File: config.mk
export PLATFORM = asap7
export DESIGN_NAME = vif_stream_fifo_flat
export DESIGN_NICKNAME = d
export VERILOG_FILES = /design/src/rtl/vif_stream_fifo_if.sv /design/src/rtl/vif_stream_fifo.sv /design/src/flat_wrapper.sv
export SDC_FILE = /design/constraint.sdc
export NUM_CORES = 1
export LEC_CHECK = 0
export ABC_AREA = 1
export BUFFER_PORTS_ARGS = -buffer_cell BUFx2_ASAP7_75t_R
export CAP_MARGIN = 20
export CORE_AREA = 1 1 10 16.9
export CORNER = BC
export DETAILED_ROUTE_END_ITERATION = 12
export DIE_AREA = 0 0 11 17.9
export PLACE_DENSITY = 0.59
export SLEW_MARGIN = 20
export SYNTH_ARGS = -nofsm -noshare
export SYNTH_HDL_FRONTEND = slang
export SYNTH_SLANG_ARGS = --single-unit
File: constraint.sdc
# times in ps, capacitances in fF
create_clock -name clk -period 331 [get_ports clk]
set_input_delay 49.65 -clock clk [delete_from_list [all_inputs] [get_ports clk]]
set_output_delay 49.65 -clock clk [all_outputs]
set_load 10 [all_outputs]
File: src/rtl/vif_stream_fifo_if.sv
// Valid/ready byte-stream bundle shared by the case-select producer and its consumers.
// The master drives data/valid, the slave drives ready.
interface vif_stream_fifo_if #(
  parameter int unsigned DATA_W = 8
) ();
  logic [DATA_W-1:0] data;
  logic              valid;
  logic              ready;

  modport master (output data, output valid, input ready);
  modport slave  (input data, input valid, output ready);
endinterface

File: src/rtl/vif_stream_fifo.sv
// Circular FIFO that buffers an upstream valid/ready stream and re-presents it downstream,
// reporting occupancy and a wrapping count of accepted words.
module vif_stream_fifo #(
  parameter int unsigned DATA_W = 8,
  parameter int unsigned DEPTH  = 4,
  parameter int unsigned CNT_W  = 16,
  localparam int unsigned LVL_W = $clog2(DEPTH + 1),
  localparam int unsigned PTR_W = $clog2(DEPTH)
) (
  input  logic                 clk,
  input  logic                 rst,
  vif_stream_fifo_if.slave     in_if,
  vif_stream_fifo_if.master    out_if,
  output logic [LVL_W-1:0]     level,
  output logic [CNT_W-1:0]     accepted_count
);

  localparam logic [LVL_W-1:0] LevelFull = LVL_W'(DEPTH);

  if (DEPTH < 2 || (DEPTH & (DEPTH - 1)) != 0) begin : gen_depth_check
    $error("vif_stream_fifo: DEPTH must be a power of two and at least 2");
  end

  logic [DATA_W-1:0] mem [DEPTH];
  logic [PTR_W-1:0]  wr_ptr;
  logic [PTR_W-1:0]  rd_ptr;
  logic              in_ready;
  logic              out_valid;
  logic              push;
  logic              pop;

  // Handshakes decode from the registered level only, so full never bypasses a same-cycle pop.
  always_comb begin
    in_ready  = (level != LevelFull);
    out_valid = (level != '0);
    push      = in_if.valid && in_ready;
    pop       = out_valid && out_if.ready;
  end

  assign in_if.ready  = in_ready;
  assign out_if.valid = out_valid;
  assign out_if.data  = out_valid ? mem[rd_ptr] : '0;

  always_ff @(posedge clk or posedge rst) begin
    if (rst) begin
      wr_ptr         <= '0;
      rd_ptr         <= '0;
      level          <= '0;
      accepted_count <= '0;
    end else begin
      if (push) begin
        wr_ptr         <= wr_ptr + PTR_W'(1);
        accepted_count <= accepted_count + CNT_W'(1);
      end
      if (pop) begin
        rd_ptr <= rd_ptr + PTR_W'(1);
      end
      if (push && !pop) begin
        level <= level + LVL_W'(1);
      end else if (pop && !push) begin
        level <= level - LVL_W'(1);
      end
    end
  end

  // Storage is deliberately left out of reset; level gates every read.
  always_ff @(posedge clk) begin
    if (push) begin
      mem[wr_ptr] <= in_if.data;
    end
  end

endmodule

File: src/flat_wrapper.sv
// flat-port wrapper written by rule: the top's interface ports become plain ports
module vif_stream_fifo_flat 
#(
  parameter int unsigned DATA_W = 8,
  parameter int unsigned DEPTH  = 4,
  parameter int unsigned CNT_W  = 16,
  localparam int unsigned LVL_W = $clog2(DEPTH + 1),
  localparam int unsigned PTR_W = $clog2(DEPTH)
)
  (clk, rst, level, accepted_count, in_if_data, in_if_valid, in_if_ready, out_if_data, out_if_valid, out_if_ready);
  vif_stream_fifo_if #(.DATA_W(DATA_W)) in_if_i ();
  vif_stream_fifo_if #(.DATA_W(DATA_W)) out_if_i ();
  input  logic clk;
  input  logic rst;
  output logic [LVL_W-1:0] level;
  output logic [CNT_W-1:0] accepted_count;
  input wire logic [$bits(in_if_i.data)-1:0] in_if_data;
  input wire logic [$bits(in_if_i.valid)-1:0] in_if_valid;
  output wire logic [$bits(in_if_i.ready)-1:0] in_if_ready;
  output wire logic [$bits(out_if_i.data)-1:0] out_if_data;
  output wire logic [$bits(out_if_i.valid)-1:0] out_if_valid;
  input wire logic [$bits(out_if_i.ready)-1:0] out_if_ready;
  assign in_if_i.data = in_if_data;
  assign in_if_i.valid = in_if_valid;
  assign in_if_ready = in_if_i.ready;
  assign out_if_data = out_if_i.data;
  assign out_if_valid = out_if_i.valid;
  assign out_if_i.ready = out_if_ready;
  vif_stream_fifo #(.DATA_W(DATA_W), .DEPTH(DEPTH), .CNT_W(CNT_W)) u_core (.clk(clk), .rst(rst), .in_if(in_if_i), .out_if(out_if_i), .level(level), .accepted_count(accepted_count));
endmodule
==> flow_metrics.tcl, run 1 <==
set metrics [dict create \
    gp_congestion 0.535 \
    fp-row-count 58 \
    dieArea_um2 197 \
    relSlewSlack_pct 52.9 \
    start_util_pct 29.4 \
    die_w_um 11 \
    avgViaCountPerCell 5.46 \
    postCtsSetupRepairBufs 0 \
    utilization_pct 34.6 \
    crit_arrival_ps 231 \
    p_switching_uw 763 \
    drv_slew 0 \
    setup_violations 0 \
    wl_per_cell_um 1.62 \
    intPower_uw 837 \
    io_buffers 40 \
    worstPathMaxFanout 10 \
    dp_hpwl_um 586 \
    netlist_instances 305 \
    power.total_uw 1600 \
    startpoint_type "flop" \
    rsz0062_at_grt "false" \
    layout-drive-gt1-share_pct 22.0 \
    ant_nets 0 \
    n_antenna_cell 0 \
    nNetsFinal 375 \
    drc 0 \
    grt-busiest-layer "M3" \
    post-route-period-util_pct 84.7 \
    dr.pass1.iters 2 \
    seq_area_frac_synth_pct 43.7 \
    yosysWarnings 1 \
    final.setup_skew_ps 3.64 \
    swShare_pct 47.7 \
    holdBufCountCts 0 \
    ioPinCount 41 \
    cts_resized 0 \
    power_frac_clock_pct 10.4 \
    fin_setup_tns_ps 0 \
    ys_types 26 \
    ys_ff_latch 55 \
    synth_area_per_cell_um2 0.136 \
    fmax_mhz 3570 \
    powerDensity_mw_per_mm2 32900 \
    end_kind "primary output" \
    htree_levels 2 \
    clockBufferDepth 2 \
    cp.required_ps 281 \
    vias 2621 \
    finalHoldViolations 0 \
    grt_pass1_wl_um 1240 \
    tightest_slew_ps 151 \
    place_area_um2 47.5 \
    grt_pass1_vias 2623 \
    grt_overflow 0 \
    m2_usage_pct 8.78 \
    netlist_area_um2 41.3 \
    hold_path.class "primary input to flop" \
    path_class "flop to primary output" \
    p_leak_uw 0.0245 \
    clkSinkCount 55 \
    status "finished, final reports clean" \
    gr-usage-m3_pct 11.7 \
    combinationalPowerShare_pct 56.0 \
    drt_iter0_markers 59 \
    vdd_drop_max_uv 8170 \
    grt_use_m4_pct 1.77 \
    cts_tree "done" \
    core_um2 140 \
    area_delta_synth_final_pct 17.6 \
    fin_crit_ps 280 \
    cts_buffers 5 \
    grt_usage_pct 4.98 \
    clk_pin_slew_ps 23 \
    insertion_delay_ps 45 \
    totalWireLength_um 779 \
    cts-root-buf "BUFx4" \
    power_frac_seq_pct 33.6 \
    stdcell_area_um2 48.6 \
    die_height_um 17.9 \
    grt_max_degree 24 \
    maxCapViolations 0 \
]
[through the flow]
stage          hold slack, ps  cells  setup WS, ps
2_1_floorplan            33.4    327           112
3_3_place_gp             34.1    472          88.0
3_5_place_dp             34.4    472          87.8
4_1_cts                  19.4    480          47.4
5_1_grt                  17.6    480          37.3
6_report                 20.0    480          50.7
[worst max-delay path, stage by stage (launching register included)]
cell         delay (ps)
DFFASRHQNx1          64
INVx1                39
AO21x1               24
AO21x1               17
AOI21x1               9
BUFx2                29
[Yosys cell counts]
cell	number	share of area, %
NOR2x1	22	4.7
BUFx6f	1	0.35
AND4x1	1	0.25
TIEHIx1	1	0.11
OR3x1	1	0.21
DFFASRHQNx1	23	21
AOI22x1	1	0.35
NAND2x2	6	2.1
INVx2	1	0.14
NAND3x1	3	1.2
AOI21x1	10	2.8
DFFHQNx1	32	23
INVx3	1	0.18
XOR2x2	15	5.8
BUFx12f	1	0.63
NAND2x1	38	8.0
INVx1	42	4.4
OA21x2	4	0.99
AND3x1	7	1.5
BUFx2	8	1.4
XNOR2x2	1	0.39
OAI21x1	34	9.6
NOR3x1	1	0.39
BUFx3	2	0.42
AO21x1	46	9.7
AND2x2	3	0.63
[metal layers]
metal | wire, µm | vias up
M1 | - | 1060
M2 | 271 | 1465
M3 | 438 | 74
M4 | 41 | 22
M5 | 27 | 0
M6 | 0 | 0
M7 | 0 | -
[power groups by stage]
stage,clock network (µW),registers [µW],logic [µW]
detailed placement,0,549,905
finish,167,537,896
global placement,0,548,899
floorplan,0,523,801
CTS,169,538,907
global route,177,547,934
[worst paths after layout]
| path | from | endpoint | slack, ps | depth (start not counted) |
|---|---|---|---|---|
| max in group asynchronous | rst | u_core.accepted_count[4]$_DFFE_PP0P_ | 267 | 2 |
| worst min-delay path | in_if_data[6] | u_core.mem[3][6]$_DFFE_PP_ | 20 | 3 |
| worst max register to register | u_core.level[1]$_DFFE_PP0P_ | u_core.mem[0][0]$_DFFE_PP_ | 89 | 7 |
| worst max-delay path | u_core.rd_ptr[0]$_DFFE_PP0P_ | out_if_data[5] | 51 | 5 |
| min in group asynchronous | rst | u_core.level[0]$_DFFE_PP0P_ | 38 | 2 |
| worst min register to register | u_core.mem[2][0]$_DFFE_PP_ | u_core.mem[2][0]$_DFFE_PP_ | 35 | 1 |
[cells by family (layout without fill, tap and decap cells)]
logic type | Yosys count | after routing | synth area share (%)
compound gates | 95 | 95 | 23.5
simple gates | 82 | 82 | 18.9
buf+inv | 56 | 93 | 7.58
flops | 55 | 55 | 43.7
xor+xnor | 16 | 16 | 6.21
other cells | 1 | 23 | 0.106
[layout by cell type (no fill, tap or decap), types with 6 or more instances in the layout]
cell and n:
AND3x1 7, AO21x1 46, AOI21x1 10, BUFx2 41, DFFASRHQNx1 23, DFFHQNx1 32, INVx1 42, NAND2x1 38
NAND2x2 6, NOR2x1 22, OAI21x1 34, TIEHIx1 23, XOR2x2 15
[sequential cells by signal, indices dropped and copies added (netlist names)]
name / count
u_core.level: 3
u_core.wr_ptr: 2
u_core.mem: 32
u_core.rd_ptr: 2
u_core.accepted_count: 16
[layout make-up]
type,count,area (µm²)
Fill cell,713,91.8
Tie cell,23,1.01
Clock inverter,1,0.0729
Timing Repair Buffer,41,3.00
Sequential cell,55,18.1
Tap cell,116,3.38
Multi-Input combinational cell,193,20.1
Clock buffer,7,1.02
Inverter,44,1.97
Power figures use the tool's default switching activity.
==> inputs of run 2 (changes only) <==
--- a/config.mk
+++ b/config.mk
@@ -5,14 +5,14 @@
 export SDC_FILE = /design/constraint.sdc
 export NUM_CORES = 1
 export LEC_CHECK = 0
-export ABC_AREA = 1
+export ABC_AREA = 0
 export BUFFER_PORTS_ARGS = -buffer_cell BUFx2_ASAP7_75t_R
 export CAP_MARGIN = 20
-export CORE_AREA = 1 1 10 16.9
+export CORE_AREA = 1 1 9.9 16.6
 export CORNER = BC
 export DETAILED_ROUTE_END_ITERATION = 12
-export DIE_AREA = 0 0 11 17.9
-export PLACE_DENSITY = 0.59
+export DIE_AREA = 0 0 10.9 17.6
+export PLACE_DENSITY = 0.61
 export SLEW_MARGIN = 20
 export SYNTH_ARGS = -nofsm -noshare
 export SYNTH_HDL_FRONTEND = slang
==> constraint.sdc (replaced) <==
# times in ps, capacitances in fF
create_clock -name clk -period 250 [get_ports clk]
set_input_delay 37.5 -clock clk [delete_from_list [all_inputs] [get_ports clk]]
set_output_delay 37.5 -clock clk [all_outputs]
set_load 10 [all_outputs]
==> run 2 against run 1 <==
Net effect: sequential cell count did not move; die area shrank 2.6%; non-clock buffer count up 4; core utilization shrank 0.28 points; global-route usage is 0.15 points lower.
==> flow_metrics.tcl, run 2 <==
set metrics [dict create \
    postCtsSetupRepairBufs 0 \
    largest_reg_flops 32 \
    ys_types 28 \
    power.total_uw 2070 \
    drt_iter0_markers 37 \
    hold_path.class "primary input to flop" \
    finalHoldViolations 0 \
    vdd_drop_max_uv 7800 \
    grt_pass1_vias 2388 \
    crit_cells 5 \
    insertion_delay_ps 44 \
    regMostFlops "u_core.mem" \
    status "finished, final reports clean" \
    cts_buffers 5 \
    ant_nets 0 \
    ys_ff_latch 55 \
    die_w_um 10.9 \
    vias 2550 \
    rrSetupSlack_ps 53 \
    p_leak_uw 0.0245 \
    core_um2 136 \
    fin_crit_ps 240 \
    clkSinkCount 55 \
    htree_levels 2 \
    holdBufCountCts 0 \
    n_antenna_cell 0 \
    final_common_cell "INVx1" \
    cts_resized 0 \
    ioPinCount 41 \
    clockBufferDepth 2 \
    start_util_pct 29.4 \
    clk_pin_slew_ps 24 \
    io_buffers 40 \
    fin_setup_tns_ps 0 \
    tightest_slew_ps 145 \
    critical_path.endpoint "out_if_data[0]" \
    cts-root-buf "BUFx4" \
    reg2reg_from "u_core.level[0]$_DFFE_PP0P_" \
    grt_max_degree 34 \
    powerDensity_mw_per_mm2 44300 \
    gp_congestion 0.509 \
    post-route-period-util_pct 96.2 \
    slowest_delay_ps 43 \
    grt_usage_pct 4.84 \
    setup_violations 0 \
    yosysWarnings 1 \
    maxCapViolations 0 \
    worst-path-buf-inv 2 \
    crit_arrival_ps 203 \
    seq_area_frac_synth_pct 45.1 \
    dr.pass1.iters 4 \
    netlist_area_um2 40.0 \
    grt_overflow 0 \
    hold_ws_ps 7.16 \
    yosys.area.top_type "DFFHQNx1" \
    cts_tree "done" \
    dieArea_um2 192 \
    crit_slowest_cell "DFFASRHQNx1" \
    area_delta_synth_final_pct 16.9 \
    fp-row-count 57 \
    synth_area_per_cell_um2 0.135 \
    worstPathMaxFanout 33 \
    hold_path_depth 2 \
    crit_start "u_core.rd_ptr[1]$_DFFE_PP0P_" \
    nNetsFinal 365 \
    relSlewSlack_pct 54.8 \
    synthTopCellsByCount "INVx1, AO21x1, DFFHQNx1" \
    r2r_end "u_core.accepted_count[4]$_DFFE_PP0P_" \
    ys_async_sr_fraction_pct 41.8 \
    layout_common_cells "INVx1, BUFx2, AO21x1" \
    rsz0062_at_grt "false" \
    avgViaCountPerCell 5.45 \
    grt_pass1_wl_um 1180 \
    layout-drive-gt1-share_pct 31.4 \
    synthTopCellsByArea "DFFHQNx1, DFFASRHQNx1, AO21x1, OA211x2, XNOR2x2" \
    path_cells "BUFx5 > NAND2x1 > OA211x2 > OA21x2 > BUFx2" \
    end_kind "primary output" \
    totalWireLength_um 742 \
    netlist_instances 297 \
    die_height_um 17.6 \
    largest_registers "u_core.mem (32), u_core.accepted_count (16), u_core.level (3)" \
    fmax_mhz 4160 \
    synth_ff_type "DFFHQNx1" \
    dp_hpwl_um 574 \
    drv_slew 0 \
    cp.required_ps 213 \
    yosysMostFrequentCell "INVx1" \
    path_delay_family "buffers and inverters" \
    startpoint_type "flop" \
    final.setup_skew_ps 2.60 \
    path_class "flop to primary output" \
    r2r_cells 4 \
    drc 0 \
    wl_per_cell_um 1.59 \
    yosysTopAreaCellShare_pct 23.3 \
]
## run 2: changes by cell type in the layout (fill, tap and decap cells not counted), moves of 7 or more
cell     previous run  this run
AND3x1              7        20
AO21x1             46        34
AOI21x1            10         0
NAND2x1            38        21
OA211x2             0        21
OAI21x1            34         1
OR3x1               1         8
XNOR2x2             1        15
XOR2x2             15         0
## run 2: cell families after synthesis
kind of cell / count (synthesis) / synth area share, %
AND/OR/NAND/NOR: 86 / 19.5
AO/OA/AOI/OAI: 68 / 17.3
buffers and inverters: 67 / 9.83
flip-flops: 55 / 45.1
XOR/XNOR: 20 / 8.19
other: 1 / 0.109
## run 2: how the worst min path moves through the flow
stage | start | end | slack, ps
4_1_cts | in_if_data[4] | u_core.mem[0][4]$_DFFE_PP_ | 6
6_report | in_if_data[2] | u_core.mem[3][2]$_DFFE_PP_ | 7
3_3_place_gp | u_core.accepted_count[15]$_DFFE_PP0P_ | u_core.accepted_count[15]$_DFFE_PP0P_ | 42
2_1_floorplan | in_if_data[0] | u_core.mem[0][0]$_DFFE_PP_ | 41
3_5_place_dp | u_core.accepted_count[15]$_DFFE_PP0P_ | u_core.accepted_count[15]$_DFFE_PP0P_ | 42
5_1_grt | in_if_data[2] | u_core.mem[0][2]$_DFFE_PP_ | 5
## run 2: power breakdown
group	internal, µW	switching, µW	leakage, µW
Clock	58.4	108	0.000538
Combinational	490	694	0.0162
Sequential	587	135	0.00773
Total	1140	938	0.0245
## run 2: through the flow
| step | setup slack (ps) | area, µm² | utilization (%) | std cells |
|---|---|---|---|---|
| 2_1_floorplan | 64.8 | 41.0 | - | 319 |
| 3_3_place_gp | 53.5 | 45.9 | 33.7 | 460 |
| 3_5_place_dp | 52.5 | 45.9 | 33.7 | 460 |
| 4_1_cts | 0.0786 | 46.7 | 34.2 | 468 |
| 5_1_grt | 0.552 | 46.8 | 34.3 | 468 |
| 6_report | 9.55 | 46.8 | 34.3 | 468 |
## run 2: layer usage
metal	global-route usage (%)	wire length (µm)
M5	1.71	26
M7	0	0
M2	9.37	271
M6	0	0
M3	10.8	403
M4	1.53	41
## run 2: final cells by class
class	instances	area [µm²]
clock buffer	6	0.583
clock inverter	2	0.160
fill	700	89.5
inverter	49	2.17
multi-input combinational	174	18.1
sequential	55	18.1
tap	114	3.32
tie	23	1.01
timing repair buffer	45	3.38
==> inputs of run 3 (changes only) <==
--- a/config.mk
+++ b/config.mk
@@ -8,11 +8,13 @@
 export ABC_AREA = 0
 export BUFFER_PORTS_ARGS = -buffer_cell BUFx2_ASAP7_75t_R
 export CAP_MARGIN = 20
+export CELL_PAD_IN_SITES_DETAIL_PLACEMENT = 0
+export CELL_PAD_IN_SITES_GLOBAL_PLACEMENT = 1
 export CORE_AREA = 1 1 9.9 16.6
 export CORNER = BC
 export DETAILED_ROUTE_END_ITERATION = 12
 export DIE_AREA = 0 0 10.9 17.6
-export PLACE_DENSITY = 0.61
+export PLACE_DENSITY = 0.7
 export SLEW_MARGIN = 20
 export SYNTH_ARGS = -nofsm -noshare
 export SYNTH_HDL_FRONTEND = slang
==> run 3 against run 2 <==
Net effect: final cell count unchanged; register-to-register slack about the same; non-clock buffer count unchanged; clock skew increased by 0.38 ps; sequential power decreased by 0.8%; core utilization increased by 0.27 points; setup slack got worse by 2.1 ps; via count increased by 3.2%; maximum frequency decreased by 0.85%; global-route usage increased by 0.23 points.
==> flow_metrics.tcl, run 3 (synthesis gave the netlist of run 2 again) <==
set metrics [dict create \
    status "finished, final reports clean" \
    hold_path.class "primary input to flop" \
    core_um2 136 \
    p_leak_uw 0.0247 \
    drt_iter0_markers 45 \
    die_height_um 17.6 \
    reg2reg_from "u_core.level[0]$_DFFE_PP0P_" \
    crit_cells 5 \
    fin_setup_tns_ps 0 \
    rrSetupSlack_ps 53 \
    crit_start "u_core.rd_ptr[1]$_DFFE_PP0P_" \
    clk_pin_slew_ps 26 \
    layout_common_cells "INVx1, BUFx2, AO21x1" \
    io_buffers 40 \
    post-route-period-util_pct 97.0 \
    maxCapViolations 0 \
    holdBufCountCts 0 \
    grt_max_degree 34 \
    crit_slowest_cell "DFFASRHQNx1" \
    largest_reg_flops 32 \
    drv_slew 0 \
    gp_congestion 0.491 \
    cts-root-buf "BUFx4" \
    place_area_um2 45.9 \
    r2r_end "u_core.accepted_count[4]$_DFFE_PP0P_" \
    multi_input_area_um2 18.1 \
    fin_crit_ps 243 \
    placed_cells_incl_taps 460 \
    layout.cells.non_filler 468 \
    finalHoldViolations 0 \
    n_antenna_cell 0 \
    totalWireLength_um 780 \
    grt_pass1_vias 2416 \
    worstPathMaxFanout 33 \
    grt_pass1_wl_um 1220 \
    insertion_delay_ps 46 \
    fp-row-count 57 \
    dieArea_um2 192 \
    largest_registers "u_core.mem (32), u_core.accepted_count (16), u_core.level (3)" \
    ff_latch_area_um2 18.1 \
    cts_tree "done" \
    die_w_um 10.9 \
    combinationalPowerShare_pct 57.0 \
    dp_hpwl_um 569 \
    cp.required_ps 213 \
    worst-path-buf-inv 2 \
    end_kind "primary output" \
    clockBufferDepth 2 \
    grt_overflow 0 \
    slowest_delay_ps 45 \
    vias 2631 \
    fmax_mhz 4120 \
    critical_path.endpoint "out_if_data[7]" \
    cts_buffers 5 \
    path_delay_family "buffers and inverters" \
    p_switching_uw 956 \
    start_util_pct 29.4 \
    wl_per_cell_um 1.67 \
    drc 0 \
    dr.pass1.iters 2 \
    nNetsFinal 365 \
    intPower_uw 1150 \
    crit_arrival_ps 205 \
    setup_violations 0 \
    vdd_drop_max_uv 6480 \
    rsz0062_at_grt "false" \
    path_class "flop to primary output" \
    final_common_cell "INVx1" \
    ant_nets 0 \
    final.setup_skew_ps 2.98 \
    r2r_cells 4 \
    powerDensity_mw_per_mm2 44500 \
    layout-drive-gt1-share_pct 31.4 \
    area_delta_synth_final_pct 17.8 \
    clkSinkCount 55 \
    swShare_pct 45.5 \
    stdcell_area_um2 47.2 \
    power_frac_seq_pct 34.1 \
    path_cells "BUFx6f > NAND2x1 > OA211x2 > OA21x2 > BUFx2" \
    htree_levels 2 \
    power_frac_clock_pct 8.9 \
    regMostFlops "u_core.mem" \
    avgViaCountPerCell 5.62 \
    ioPinCount 41 \
    tightest_slew_ps 145 \
    fillerInstances 691 \
    startpoint_type "flop" \
    relSlewSlack_pct 54.7 \
    grt_usage_pct 5.07 \
]
## run 3: worst reg2reg max path, stage delays in order (launching register included)
cell         delay, ps
DFFASRHQNx1         68
AND2x4              29
AO211x2             31
OR3x2               36
XNOR2x2             21
## run 3: cell type report
type / count / share of cell area, %
clock buffer: 6 / 1.33
clock inverter: 2 / 0.958
inverter: 49 / 4.60
multi-input combinational: 174 / 38.4
sequential: 55 / 38.3
tap: 114 / 7.05
tie: 23 / 2.13
timing repair buffer: 45 / 7.23
## run 3: per-layer routing
metal	GRT usage [%]	vias up	routed length [µm]
M7	0	-	0
M3	11.9	105	444
M6	0	0	0
M5	1.88	0	27
M1	-	1041	-
M4	1.32	25	36
M2	9.34	1460	272
## run 3: power groups by stage
stage	clock network, µW	logic [µW]	registers [µW]
final	187	1200	717
after CTS	192	1200	713
after detailed placement	0	1200	726
after floorplan	0	1070	702
after global placement	0	1200	724
after global routing	202	1240	727
## run 3: how the worst min path moves through the flow
stage                                                     start                                     to  slack, ps  cells after the start
final                                             in_if_data[6]             u_core.mem[0][6]$_DFFE_PP_          5                      2
after global routing                              in_if_data[6]             u_core.mem[3][6]$_DFFE_PP_          4                      2
after CTS                                         in_if_data[2]             u_core.mem[0][2]$_DFFE_PP_          5                      2
after floorplan                                   in_if_data[0]             u_core.mem[0][0]$_DFFE_PP_         41                      1
after global placement    u_core.accepted_count[15]$_DFFE_PP0P_  u_core.accepted_count[15]$_DFFE_PP0P_         42                      2
after detailed placement  u_core.accepted_count[15]$_DFFE_PP0P_  u_core.accepted_count[15]$_DFFE_PP0P_         42                      2
## run 3: timing repair
| action | in CTS | in global routing |
|---|---|---|
| setup buffers | 0 | 0 |
| resized for setup | 1 | 4 |
| endpoints found under the setup margin | 1 | 8 |
## run 3: metrics by stage
step / hold slack [ps] / setup slack, ps / util (%) / total power (µW)
finish: 5.34 / 7.49 / 34.6 / 2100
global route: 3.59 / 3.21 / 34.6 / 2170
CTS: 4.72 / 0.503 / 34.5 / 2110
detailed placement: 42.3 / 53.9 / 33.7 / 1920
global placement: 41.9 / 54.5 / 33.7 / 1920
floorplan: 41.1 / 64.8 / - / 1770
